**src/rtl/mem_port_arbiter.sv**
```systemverilog
// mem_port_arbiter: N-requester arbiter feeding a registered issue stage in
// front of a single-port memory, with read-data return routed by port tag.
//
// Ports:
//   clk, rst_n   clock (rising edge), asynchronous active-low reset
//   req_valid    per-port request valid
//   req_we       per-port write enable (0 = read)
//   req_addr     packed per-port addresses, port i at [i*AddrWidth +: AddrWidth]
//   req_wdata    packed per-port write data, port i at [i*DataWidth +: DataWidth]
//   req_ready    one-hot grant, combinational from req_valid and the rr pointer
//   mem_en       registered access strobe
//   mem_we       registered write enable
//   mem_addr     registered address
//   mem_wdata    registered write data
//   mem_rdata    memory read data, valid ReadLatency cycles after a read issue
//   rsp_valid    read response valid
//   rsp_port     port index that owns rsp_data
//   rsp_data     read data, pass-through of mem_rdata
module mem_port_arbiter #(
    parameter int unsigned NumPorts    = 4,
    parameter int unsigned AddrWidth   = 32,
    parameter int unsigned DataWidth   = 32,
    parameter int unsigned ArbMode     = 1,
    parameter int unsigned ReadLatency = 1,
    localparam int unsigned PortIdW    = (NumPorts > 1) ? $clog2(NumPorts) : 1
) (
    input  logic                            clk,
    input  logic                            rst_n,
    input  logic [NumPorts-1:0]             req_valid,
    input  logic [NumPorts-1:0]             req_we,
    input  logic [NumPorts*AddrWidth-1:0]   req_addr,
    input  logic [NumPorts*DataWidth-1:0]   req_wdata,
    output logic [NumPorts-1:0]             req_ready,
    output logic                            mem_en,
    output logic                            mem_we,
    output logic [AddrWidth-1:0]            mem_addr,
    output logic [DataWidth-1:0]            mem_wdata,
    input  logic [DataWidth-1:0]            mem_rdata,
    output logic                            rsp_valid,
    output logic [PortIdW-1:0]              rsp_port,
    output logic [DataWidth-1:0]            rsp_data
);

    typedef struct packed {
        logic               valid;
        logic [PortIdW-1:0] port;
    } tag_t;

    logic [NumPorts-1:0]  gnt_c;
    logic [PortIdW-1:0]   win_idx;
    logic                 accept;
    logic                 sel_we;
    logic [AddrWidth-1:0] sel_addr;
    logic [DataWidth-1:0] sel_wdata;

    logic [PortIdW-1:0]   ptr_q, ptr_d;
    logic                 mem_en_q, mem_we_q;
    logic [AddrWidth-1:0] mem_addr_q;
    logic [DataWidth-1:0] mem_wdata_q;
    logic [PortIdW-1:0]   iss_port_q;
    tag_t                 tag_d;
    tag_t                 tag_q [ReadLatency];

    // Winner selection. Round-robin is done in two passes: first the ports at
    // or above the pointer, then (wrapping) the lowest valid port overall.
    always_comb begin
        gnt_c   = '0;
        win_idx = '0;
        accept  = 1'b0;
        if (ArbMode == 0 || NumPorts == 1) begin
            for (int unsigned i = 0; i < NumPorts; i++) begin
                if (!accept && req_valid[i]) begin
                    accept   = 1'b1;
                    gnt_c[i] = 1'b1;
                    win_idx  = PortIdW'(i);
                end
            end
        end else begin
            for (int unsigned i = 0; i < NumPorts; i++) begin
                if (!accept && req_valid[i] && (i >= 32'(ptr_q))) begin
                    accept   = 1'b1;
                    gnt_c[i] = 1'b1;
                    win_idx  = PortIdW'(i);
                end
            end
            for (int unsigned i = 0; i < NumPorts; i++) begin
                if (!accept && req_valid[i]) begin
                    accept   = 1'b1;
                    gnt_c[i] = 1'b1;
                    win_idx  = PortIdW'(i);
                end
            end
        end
    end

    assign req_ready = gnt_c;

    // Pointer moves past the winner on every accept, otherwise holds.
    always_comb begin
        ptr_d = ptr_q;
        if (NumPorts == 1 || ArbMode == 0) begin
            ptr_d = '0;
        end else if (accept) begin
            if (win_idx == PortIdW'(NumPorts - 1)) begin
                ptr_d = '0;
            end else begin
                ptr_d = win_idx + PortIdW'(1);
            end
        end
    end

    // Payload mux driven by the one-hot grant.
    always_comb begin
        sel_we    = 1'b0;
        sel_addr  = '0;
        sel_wdata = '0;
        for (int unsigned i = 0; i < NumPorts; i++) begin
            if (gnt_c[i]) begin
                sel_we    = req_we[i];
                sel_addr  = req_addr[i*AddrWidth +: AddrWidth];
                sel_wdata = req_wdata[i*DataWidth +: DataWidth];
            end
        end
    end

    // Issue stage: address/data hold when idle so the memory bus stays quiet.
    always_ff @(posedge clk or negedge rst_n) begin
        if (!rst_n) begin
            ptr_q       <= '0;
            mem_en_q    <= 1'b0;
            mem_we_q    <= 1'b0;
            mem_addr_q  <= '0;
            mem_wdata_q <= '0;
            iss_port_q  <= '0;
        end else begin
            ptr_q    <= ptr_d;
            mem_en_q <= accept;
            mem_we_q <= accept & sel_we;
            if (accept) begin
                mem_addr_q  <= sel_addr;
                mem_wdata_q <= sel_wdata;
                iss_port_q  <= win_idx;
            end
        end
    end

    assign mem_en    = mem_en_q;
    assign mem_we    = mem_we_q;
    assign mem_addr  = mem_addr_q;
    assign mem_wdata = mem_wdata_q;

    // Tag entering the return pipe in the cycle the memory sees the access.
    always_comb begin
        tag_d       = '0;
        tag_d.valid = mem_en_q & ~mem_we_q;
        tag_d.port  = iss_port_q;
    end

    // Return-tag shift register, aligned with the memory read latency.
    always_ff @(posedge clk or negedge rst_n) begin
        if (!rst_n) begin
            for (int unsigned i = 0; i < ReadLatency; i++) begin
                tag_q[i] <= '0;
            end
        end else begin
            tag_q[0] <= tag_d;
            for (int unsigned i = 1; i < ReadLatency; i++) begin
                tag_q[i] <= tag_q[i-1];
            end
        end
    end

    assign rsp_valid = tag_q[ReadLatency-1].valid;
    assign rsp_port  = tag_q[ReadLatency-1].port;
    assign rsp_data  = mem_rdata;

endmodule

```
**config.mk**
```make
export PLATFORM = asap7
export DESIGN_NAME = mem_port_arbiter
export DESIGN_NICKNAME = d
export VERILOG_FILES = /design/src/rtl/mem_port_arbiter.sv
export SDC_FILE = /design/constraint.sdc
export NUM_CORES = 1
export LEC_CHECK = 0
export BUFFER_PORTS_ARGS = -buffer_cell BUFx4_ASAP7_75t_R
export CAP_MARGIN = 20
export CORE_MARGIN = 1.2
export CORE_UTILIZATION = 33
export CORNER = WC
export CTS_BUF_LIST = BUFx2_ASAP7_75t_R
export DETAILED_ROUTE_END_ITERATION = 8
export MAX_ROUTING_LAYER = M5
export PLACE_DENSITY = 0.67
export SYNTH_ARGS = -nofsm -noshare
export SYNTH_HDL_FRONTEND = slang
export SYNTH_SLANG_ARGS = --single-unit
```
**constraint.sdc**
```tcl
# times in ps, capacitances in fF
create_clock -name clk -period 656 [get_ports clk]
set_clock_uncertainty 5 [all_clocks]
set_input_delay 65.6 -clock clk [delete_from_list [all_inputs] [get_ports clk]]
set_output_delay 65.6 -clock clk [all_outputs]
set_load 3 [all_outputs]
```
## Word level (Yosys, flattened, before mapping)

Cells that the tools add are included.
Widths: inputs -> output; s select.

| storage, ports and cells | value |
|---|---|
| register bits after elaboration | 73 |
| input port bits | 298 |
| word-level logic and storage cells | 68 |

| cells by class | value |
|---|---|
| add/subtract/negate cells | 1 |
| $lt $le $gt $ge | 3 |
| equality and inequality tests | 1 |
| mux-type cells | 35 |
| bitwise logic cells | 3 |
| reduce and logical (&&, ||, !) cells | 17 |

Operators by type and width:

| operator | count |
|---|---|
| $mux 32 | 8 |
| $mux 1 | 20 |
| $mux 2 | 7 |
| $logic_and 1x1->1 | 10 |
| $logic_not 1->1 | 7 |
| $ge 1x2->1 const A | 2 |
| $add 2x1->2 const B | 1 |
| $and 1x1->1 | 2 |
| $eq 2x2->1 const B | 1 |
| $ge 2x2->1 const A | 1 |
| $not 1->1 | 1 |

## Depth between registers and ports, before layout

Gate-level depths: netlist of run 1.

| logic depth | value |
|---|---|
| depth after elaboration | 28 |
| mapped depth | 7 |

## Worst setup path before layout of run 1

Ideal clock, no wire load.

| timing | value |
|---|---|
| kind | reg2reg |
| start point | reg ptr_q[1] |
| end point | reg mem_addr_q[30] (netlist: mem_addr[30]) |
| data arrival time | 393.4 ps |
| setup slack | 223.3 ps |
| cell stages (with the launch flop) | 8 |
| period minus slack after synthesis | 432.7 ps |
| cell sequence | DFFASRHQNx1 OA22x2 OR3x1 OAI21x1 BUFx3 BUFx2 AO32x1 OA22x2 |

| between the ends | value |
|---|---|
| cells in the longest elaborated chain, start to end | 27 |
| elaborated cells between the ends (all ways) | 39 |
| classes of those cells | 3 x order compare; 19 x mux; 17 x reduce/logical |

RTL lines:

| item | line | source |
|---|---|---|
| from (decl) | 56 | `logic [PortIdW-1:0] ptr_q, ptr_d;` |
| from (signal assigned) | 136 | `ptr_q <= ptr_d;` |
| $ge 1x2->1 | 80 | `if (!accept && req_valid[i] && (i >= 32'(ptr_q))) begin` |
| $logic_and 1x1->1 | 80 |  |
| $mux 1 | 80 |  |
| $logic_not 1->1 | 80 |  |
| $logic_and 1x1->1 (2 in a row) | 80 |  |
| $mux 1 | 80 |  |
| $logic_not 1->1 | 80 |  |
| $logic_and 1x1->1 (2 in a row) | 80 |  |
| [9 not listed] | - |  |
| $mux 1 | 87 | `if (!accept && req_valid[i]) begin` |
| $logic_not 1->1 | 87 |  |
| $logic_and 1x1->1 | 87 |  |
| $mux 1 | 87 |  |
| $logic_not 1->1 | 87 |  |
| $logic_and 1x1->1 | 87 |  |
| $mux 1 | 87 |  |
| $mux 32 | 118 | `if (gnt_c[i]) begin` |
| to (signal assigned) | 140 | `mem_addr_q <= sel_addr;` |
| to (decl) | 58 | `logic [AddrWidth-1:0] mem_addr_q;` |

Parallel ways exist; a longest one is shown, timed or not.
A chain may end at the register's enable or synchronous reset.

## Final worst setup path of run 1

| timing | value |
|---|---|
| start point | reg ptr_q[1] |
| end point | out req_ready[0] |

| between the ends | value |
|---|---|
| cells in the longest elaborated chain, start to end | 17 |
| elaborated cells between the ends (all ways) | 19 |
| classes of those cells | 3 x order compare; 5 x mux; 11 x reduce/logical |

RTL lines:

| item | line | source |
|---|---|---|
| $ge 1x2->1 | 80 |  |
| $logic_and 1x1->1 | 80 |  |
| $mux 1 | 80 |  |
| $logic_not 1->1 | 80 |  |
| $logic_and 1x1->1 (2 in a row) | 80 |  |
| $mux 1 | 80 |  |
| $logic_not 1->1 | 80 |  |
| $logic_and 1x1->1 (2 in a row) | 80 |  |
| $mux 1 | 80 |  |
| $logic_not 1->1 | 80 |  |
| $logic_and 1x1->1 | 80 |  |
| $mux 1 | 80 |  |
| $logic_not 1->1 | 87 |  |
| $logic_and 1x1->1 | 87 |  |
| $mux 1 * | 87 |  |
| to (decl) | 33 | `output logic [NumPorts-1:0] req_ready,` |

Every way passes the cells marked *; elsewhere a longest branch is shown, timed or not.

==> qor.txt, run 1 <==
outcome - finished, violations left
failing checks - max-slew violations
Synth area leaders - DFFASRHQNx1 (42%), AO221x1 (14%), OA22x2 (14%), AO32x1 (11%), BUFx2 (8.0%)
CP max FO - 22
worst rel slew slack - -3.54%
drt pass-1 iters - 5
Max Freq - 1.62 GHz
sequential share of the synthesized area - 41.5%
Core Region - 199 µm²
H-tree levels - 3
Final Non-Filler Cells - 915
total gr overflow - 0
CP startpoint kind - flip-flop
Cell Pwr Density - 5570 mW/mm²
# DRC - 0
Syn Std Cell Area - 66.6 µm²
Worst Path Arrival - 546 ps
Fillers - 1015
Die W - 16.6 µm
clock root cell - BUFx2
TritonCTS clock tree - done
Die Area - 276 µm²
detailed placement HPWL - 1870 µm
wire length on M2 - 849 µm
unrepaired setup endpoints after global routing - false
Clock Latency Late Sink - 98 ps
initial core utilization - 33.5%
hold slack - 10.4 ps
area fraction of the dominant cell type after synthesis - 41.5%
Worst EP required - 585 ps
die height - 16.6 µm
leading area contributor after synthesis - DFFASRHQNx1
Diodes inserted - 0
worst r2r path cells - 6
Synth Area per Inst - 0.147 µm²
io pins - 403
vias in the first global route - 6517
end-of-flow core utilization - 52.0%
Hold Path Class - in -> async
Clock Pin Slew Worst Setup and Hold Paths - 61 ps
GRT Total Usage - 13.4%
Max clock buf depth - 2
flops & latches, synth - 73
routed vias - 6880
Starting DRT DRC Count - 203
Vias per Instance - 7.52
M3 Wirelength - 1030 µm
share of cells above drive strength 1 - 55.0%
warning count from the yosys run - 1
placed cell area - 102 µm²
Post-CTS Setup Bufs - 0
crit-path max cell delay - 138 ps
pre-CTS WS - 99.6 ps
setup ws final - 39.2 ps
Slowest-stage cell, CP - DFFASRHQNx1
final hold violation count - 0
TritonCTS Buffers - 9
first-pass GRT wire length - 3630 µm
post-layout power - 0.576 mW
WL per Instance - 2.67 µm
Worst Tran Pin Value - 331 ps
Syn-to-layout area delta - 55.2%
setup tns final - 0 ps
Routed WL - 2440 µm
placed cell count - 895
Critical Path Stages - 5
Crit. End Element - output port
Final period util - 94.0%
Rows - 52
post-route ant nets - 0
Synth cell types - 23
Finished Cell Area - 103 µm²
Num Clock Sinks - 73
Max Cap Violations - 0
max-slew violation count - 25
Buffers on Ports - 338
largest net degree at the start of global routing - 69
Total Nets Final - 1104
Routability Congestion - 0.593
crit-path leading delay family - buffers and inverters
Buf+Inv Stages, Crit Path - 2
Final min period - 617 ps
static leakage - 1080 nW
CP Class - reg -> out
Cells after Synth - 453
WL M4 - 333 µm
Worst VDD drop - 0.00147 V
Final setup viols - 0
CP cell instances - OA22x2, OR3x1, OAI21x1, BUFx3, BUFx4
-- worst register-to-register path, delay by kind of cell, from the launching register on --
family                 cells  stage delay [ps]
AOI/OAI and AO/OA          4              217
DFF                        1              138
buffers and inverters      2              145
-- report_power, final --
part / total [mW] / internal (mW) / switching [mW]
Combinational: 0.345 / 0.183 / 0.161
Clock: 0.0524 / 0.0168 / 0.0356
Sequential: 0.178 / 0.162 / 0.0151
Total: 0.576 / 0.363 / 0.212
-- flip-flops by register name, summed over array words and instances, names as in the netlist --
register    count
mem_addr       32
mem_wdata      32
iss_port_q      2
ptr_q           2
rsp_port        2
mem_en          1
mem_we          1
rsp_valid       1
-- cells by family (layout without fill, tap and decap cells) --
| kind of cell | after synthesis | count (layout) | share of synthesized area, % |
|---|---|---|---|
| compound gates | 211 | 212 | 42.4 |
| buf+inv | 158 | 443 | 14.7 |
| flops | 73 | 73 | 41.5 |
| other cells | 1 | 73 | 0.0657 |
| simple gates | 10 | 10 | 1.31 |
-- cell usage after synthesis --
cell type    number
AND2x2            2
AND3x1            2
AO21x1            4
AO221x1          66
AO22x2            1
AO32x1           65
BUFx12f           1
BUFx2            73
BUFx3             4
BUFx4f            1
BUFx6f            2
DFFASRHQNx1      73
INVx1            74
INVx2             2
INVx3             1
NAND2x1           1
NOR2x1            2
OA211x2           1
OA21x2            7
OA22x2           65
OAI21x1           2
OR3x1             3
TIEHIx1           1
-- timing repair --
item | in CTS | in global routing
resized for setup | 0 | 1
gates cloned | 1 | 0
endpoints found under the setup margin | 1 | 1
hold buffers | 3 | 0
pin swaps | 1 | 0
endpoints found under the hold margin | 35 | 0
-- layout by cell type, fill, tap and decap left out, drive strengths merged --
cell	instances
AND2	2
AND3	2
AO21	4
AO22	1
AO221	66
AO32	65
BUF	363
DFFASRHQN	73
INV	80
NAND2	1
NOR2	2
OA21	7
OA211	1
OA22	65
OAI21	3
OR3	3
TIEHI	73
-- layer usage --
metal  share of wire [%]  GRT usage, %  up-vias
M7                     0             -        -
M6                     0             -        0
M5                   9.3          6.04        0
M4                    14          5.23      260
M3                    42          18.1      695
M2                    35          21.9     3542
M1                     -             -     2383
-- worst paths after layout --
kind                          startpoint       endpoint  slack [ps]
max                             ptr_q[1]   req_ready[0]          39
min                                rst_n  mem_wdata[12]          10
max reg2reg                     ptr_q[0]   mem_addr[13]         123
min reg2reg                iss_port_q[1]    rsp_port[1]          65
max in group asynchronous          rst_n   mem_addr[10]         439
min in group clk           req_wdata[16]  mem_wdata[16]          25
-- cell type report --
cell class              instances  area (µm²)  share of cell area (%)
repair buffers                350        35.6                    34.4
flip-flops and latches         73        27.7                    26.8
clock buffers                  13       0.948                   0.917
clock inverters                 3       0.219                   0.212
multi-input cells             222        29.2                    28.3
tie cells                      73        3.19                    3.09
well taps                     104        3.03                    2.93
inverters                      77        3.46                    3.34
Power figures use the tool's default switching activity.
==> run 2: changes to the inputs <==
- CELL_PAD_IN_SITES_DETAIL_PLACEMENT: not set -> 0
- CELL_PAD_IN_SITES_GLOBAL_PLACEMENT: not set -> 1
- PLACE_DENSITY: 0.67 -> not set
- PLACE_DENSITY_LB_ADDON: not set -> 0.1
==> run 2 against run 1 <==
The flow now finishes without violations. Cell count up 0.22%. Worst hold slack worse by 4.4 ps. First-iteration DRC count up 6.4%. Critical path depth unchanged. Maximum frequency up 0.16%. Via count down 1.1%. Sequential share of layout area about the same. Cell area about the same. Register-to-register slack worse by 3 ps. Global-route usage up 0.31 points. Setup slack better by 0.96 ps. Total power down 0.18%. Largest power group unchanged. Highest routed layer unchanged.
==> qor.txt, run 2 (same netlist as run 1, synthesis figures left out) <==
placed cell area - 102 µm² (+0.24%)
Worst VDD drop - 0.00145 V (-1.4%)
Multi-input gate area - 29.1 µm² (-0.40%)
Worst EP required - 585 ps (about the same)
initial core utilization - 33.5% (unchanged)
Num Clock Sinks - 73 (unchanged)
Critical R2R Capture - mem_addr[15]
Routed WL - 2490 µm (+1.9%)
M3 Wirelength - 1070 µm (+4.2%)
Crit. End Element - output port
die height - 16.6 µm (unchanged)
largest net degree at the start of global routing - 66 (-4.3%)
static leakage - 1080 nW (+0.23%)
post-route ant nets - 0 (unchanged)
Diodes inserted - 0 (unchanged)
CP Class - reg -> out
drt pass-1 iters - 4 (-1)
vias in the first global route - 6443 (-1.1%)
Clock Pin Slew Worst Setup and Hold Paths - 63 ps (+3 ps)
Worst Path Arrival - 545 ps (about the same)
# DRC - 0 (unchanged)
Total Nets Final - 1106 (+0.18%)
Core Region - 199 µm² (unchanged)
first-pass GRT wire length - 3670 µm (+1.0%)
routed vias - 6801 (-1.1%)
WL per Instance - 2.71 µm (+1.7%)
Buffers on Ports - 338 (unchanged)
post-layout power - 0.574 mW (-0.18%)
Max clock buf depth - 2 (unchanged)
GRT Total Usage - 13.7% (+0.31 points)
Die Area - 276 µm² (unchanged)
max-slew violation count - 0 (-100%)
unrepaired setup endpoints after global routing - false
worst rel slew slack - 26.0% (+30 points)
worst r2r path cells - 6 (unchanged)
post_cts resized - 0 (unchanged)
commonest non-fill, non-tap cell in the layout - BUFx4
total gr overflow - 0 (unchanged)
TritonCTS clock tree - done
WL M4 - 297 µm (-11%)
wire length on M2 - 840 µm (-1.1%)
Final period util - 93.9% (-0.15 points)
Hold Path Class - in -> async
Cell Pwr Density - 5550 mW/mm² (-0.28%)
Rows - 52 (unchanged)
Finished Cell Area - 103 µm² (about the same)
setup ws final - 40.2 ps (+0.963 ps)
detailed placement HPWL - 1890 µm (+0.78%)
Syn-to-layout area delta - 55.3% (about the same)
Clock Latency Late Sink - 99 ps (about the same)
share of cells above drive strength 1 - 55.2% (+0.23 points)
pre-CTS WS - 127 ps (+27.7 ps)
TritonCTS Buffers - 9 (unchanged)
Vias per Instance - 7.42 (-1.4%)
Routability Congestion - 0.626 (+5.6%)
Final setup viols - 0 (unchanged)
Max Freq - 1.62 GHz (+0.16%)
Die W - 16.6 µm (unchanged)
Max Cap Violations - 0 (unchanged)
io pins - 403 (unchanged)
FF+latch area - 27.7 µm² (unchanged)
Starting DRT DRC Count - 216 (+6.4%)
most frequent cells in the layout - BUFx4 (338), INVx1 (73), DFFASRHQNx1 (73), TIEHIx1 (73), AO221x1 (66)
Final min period - 616 ps (-0.963 ps)
final hold violation count - 0 (unchanged)
CP startpoint kind - flip-flop
clock root cell - BUFx2
Fillers - 1077 (+6.1%)
setup tns final - 0 ps (unchanged)
H-tree levels - 3 (unchanged)
outcome - completed
Worst R2R Start - ptr_q[1]
FF-to-FF setup slack - 120 ps (-3 ps)
Worst Tran Pin Value - 237 ps (-94.4 ps)
CP max FO - 39 (+77%)
-- run 2: cell types whose count changed in the layout (fill, tap and decap cells not counted), sizes merged --
cell and delta:
INV +3, OAI21 -1
-- run 2: routing by layer --
layer / part of all wire [%] / track usage (%) / up-vias
M7: 0 / - / -
M1: - / - / 2385
M3: 43 / 18.6 / 603
M6: 0 / - / 0
M5: 11 / 7.36 / 0
M4: 12 / 4.95 / 290
M2: 34 / 21.6 / 3523
-- run 2: how the worst max path moves through the flow --
stage / endpoint / cells after the start / slack (ps) / start
final: req_ready[3] / 5 / 40 / ptr_q[1]
after global routing: req_ready[3] / 5 / 6 / ptr_q[1]
after CTS: req_ready[3] / 5 / 28 / ptr_q[1]
after detailed placement: mem_addr[17] / 6 / 127 / ptr_q[1]
after global placement: mem_addr[8] / 7 / 132 / req_valid[2]
after floorplan: mem_addr[30] / 7 / 223 / ptr_q[1]
-- run 2: where the power goes --
part	switching (mW)	internal, mW	total [mW]	leakage [nW]
combinational	0.161	0.183	0.345	892
clock	0.0377	0.0148	0.0525	15.4
sequential	0.0146	0.162	0.177	175
total	0.213	0.361	0.574	1080
-- run 2: metrics by stage --
step | hold slack [ps] | util, % | std cells
2_1_floorplan | 32.4 | - | 525
3_3_place_gp | 68.4 | 51.4 | 898
3_5_place_dp | 67.9 | 51.4 | 898
4_1_cts | 13.1 | 52.1 | 917
5_1_grt | 0.983 | 52.1 | 917
6_report | 5.98 | 52.1 | 917
-- run 2: layout make-up --
type                    count  share of cell area (%)
repair buffers            353                    34.6
multi-input cells         221                    28.1
flip-flops and latches     73                    26.8
inverters                  77                    3.34
tie cells                  73                    3.09
well taps                 104                    2.93
clock buffers              10                   0.705
clock inverters             6                   0.409
-- run 2: timing repair --
action | 4_1_cts | 5_1_grt
hold endpoints to repair | 23 | 0
setup buffers | 0 | 0
hold buffers | 3 | 0
-- run 2: critical path: stages, from the launching register on --
cell         delay (ps)
DFFASRHQNx1         138
INVx3                33
OA21x2               38
OA211x2              96
BUFx6f               77
BUFx4                58
==> run 3: changes to the inputs <==
- ABC_CLOCK_PERIOD_IN_PS: not set -> 656
- CELL_PAD_IN_SITES_DETAIL_PLACEMENT: 0 -> 1
==> run 3 against run 2 <==
Sequential power about the same. Cell count decreased by 0.44%. Clock power shrank 12%. Register-to-register slack lost 5 ps. Maximum frequency down 0.14%. Combinational power hardly changed. Critical path depth is the same. Setup slack worse by 0.85 ps. Count of clock-buffer cells in the layout down 1. Critical path type unchanged. Critical endpoint unchanged.
==> qor.txt, run 3 (same netlist as run 1, synthesis figures left out) <==
Core Region - 199 µm² (unchanged)
CP startpoint kind - flip-flop
commonest non-fill, non-tap cell in the layout - BUFx4
max-slew violation count - 0 (unchanged)
Final Non-Filler Cells - 913 (-0.44%)
wire length on M2 - 866 µm (+3.1%)
die height - 16.6 µm (unchanged)
TritonCTS Buffers - 9 (unchanged)
M3 Wirelength - 1180 µm (+9.9%)
FF-to-FF setup slack - 115 ps (-5 ps)
Max clock buf depth - 2 (unchanged)
TritonCTS clock tree - done
Routed WL - 2640 µm (+6.2%)
Final setup viols - 0 (unchanged)
most frequent cells in the layout - BUFx4 (338), INVx1 (73), DFFASRHQNx1 (73), TIEHIx1 (73), AO221x1 (66)
Worst Tran Pin Value - 259 ps (+22.1 ps)
Max Cap Violations - 0 (unchanged)
Buffers on Ports - 338 (unchanged)
Rows - 52 (unchanged)
post-layout power - 0.570 mW (-0.76%)
Crit. End Element - output port
WL M4 - 325 µm (+9.4%)
initial core utilization - 33.5% (unchanged)
pre-CTS WS - 127 ps (-0.286 ps)
GRT Total Usage - 14.6% (+0.88 points)
Critical R2R Capture - mem_addr[11]
Clock Pin Slew Worst Setup and Hold Paths - 56 ps (-7 ps)
io pins - 403 (unchanged)
Starting DRT DRC Count - 162 (-25%)
outcome - completed
share of cells above drive strength 1 - 55.0% (-0.22 points)
# DRC - 0 (unchanged)
Num Clock Sinks - 73 (unchanged)
largest net degree at the start of global routing - 66 (unchanged)
drt pass-1 iters - 4 (unchanged)
static leakage - 1080 nW (-0.46%)
detailed placement HPWL - 2020 µm (+6.8%)
Fillers - 1398 (+30%)
routed vias - 6895 (+1.4%)
end-of-flow core utilization - 51.9% (-0.16 points)
Max Freq - 1.62 GHz (-0.14%)
setup tns final - 0 ps (unchanged)
Worst R2R Start - ptr_q[1]
unrepaired setup endpoints after global routing - false
Final min period - 617 ps (+0.853 ps)
final hold violation count - 0 (unchanged)
vias in the first global route - 6749 (+4.7%)
Total Nets Final - 1106 (unchanged)
Worst Path Arrival - 546 ps (about the same)
setup ws final - 39.3 ps (-0.853 ps)
worst r2r path cells - 6 (unchanged)
hold slack - 3.96 ps (-2.02 ps)
total gr overflow - 0 (unchanged)
Diodes inserted - 0 (unchanged)
Cell Pwr Density - 5530 mW/mm² (-0.45%)
Die W - 16.6 µm (unchanged)
Worst EP required - 585 ps (about the same)
Die Area - 276 µm² (unchanged)
clock root cell - BUFx2
Routability Congestion - 0.626 (unchanged)
H-tree levels - 3 (unchanged)
Hold Path Class - in -> async
cts hold-fix bufs - 2 (-1)
CP Class - reg -> out
post-route ant nets - 0 (unchanged)
first-pass GRT wire length - 3860 µm (+5.4%)
Worst VDD drop - 0.00154 V (+5.9%)
Final period util - 94.0% (+0.13 points)
Post-CTS Setup Bufs - 0 (unchanged)
Clock Latency Late Sink - 97 ps (-2 ps)
post_cts resized - 0 (unchanged)
Crit. Startpoint - ptr_q[1]
worst rel slew slack - 19.1% (-6.9 points)
placed cell area - 102 µm² (unchanged)
Finished Cell Area - 103 µm² (-0.31%)
placed cell count - 898 (unchanged)
CP max FO - 39 (unchanged)
WL per Instance - 2.89 µm (+6.7%)
Syn-to-layout area delta - 54.8%
Vias per Instance - 7.55 (+1.8%)
==> run 3: cell types whose count changed in the layout (fill, tap and decap cells not counted), sizes merged <==
cell / delta
INV: -3
BUF: -1
==> run 3: routing by layer <==
metal	vias to the layer above	share of wire, %	track usage (%)
M7	-	0	-
M6	0	0	-
M5	0	10	6.90
M4	303	12	5.47
M3	622	45	21.2
M2	3589	33	22.0
M1	2381	-	-
==> run 3: where the power goes <==
part	switching, mW	leakage [nW]	internal, mW
sequential	0.0151	175	0.162
combinational	0.163	892	0.183
clock	0.0342	10.6	0.0118
==> run 3: final cells by class <==
type                    instances  area, µm²  share of cell area [%]
multi-input cells             221       29.1                    28.2
inverters                      77       3.46                    3.35
flip-flops and latches         73       27.7                    26.8
repair buffers                353       35.8                    34.7
well taps                     104       3.03                    2.94
clock buffers                   9      0.656                   0.636
tie cells                      73       3.19                    3.10
clock inverters                 3      0.175                   0.170
==> run 3: how the worst max path moves through the flow <==
stage	endpoint	slack, ps	depth (start not counted)
2_1_floorplan	mem_addr[30]	223	7
3_3_place_gp	mem_addr[8]	132	7
3_5_place_dp	mem_addr[27]	127	6
4_1_cts	req_ready[3]	28	5
5_1_grt	req_ready[3]	9	5
6_report	req_ready[3]	39	5
==> run 3: critical path, stage by stage (launching register included) <==
cell and delay, ps:
DFFASRHQNx1 137, INVx3 34, OA21x2 40, OA211x2 96, BUFx6f 77, BUFx4 58
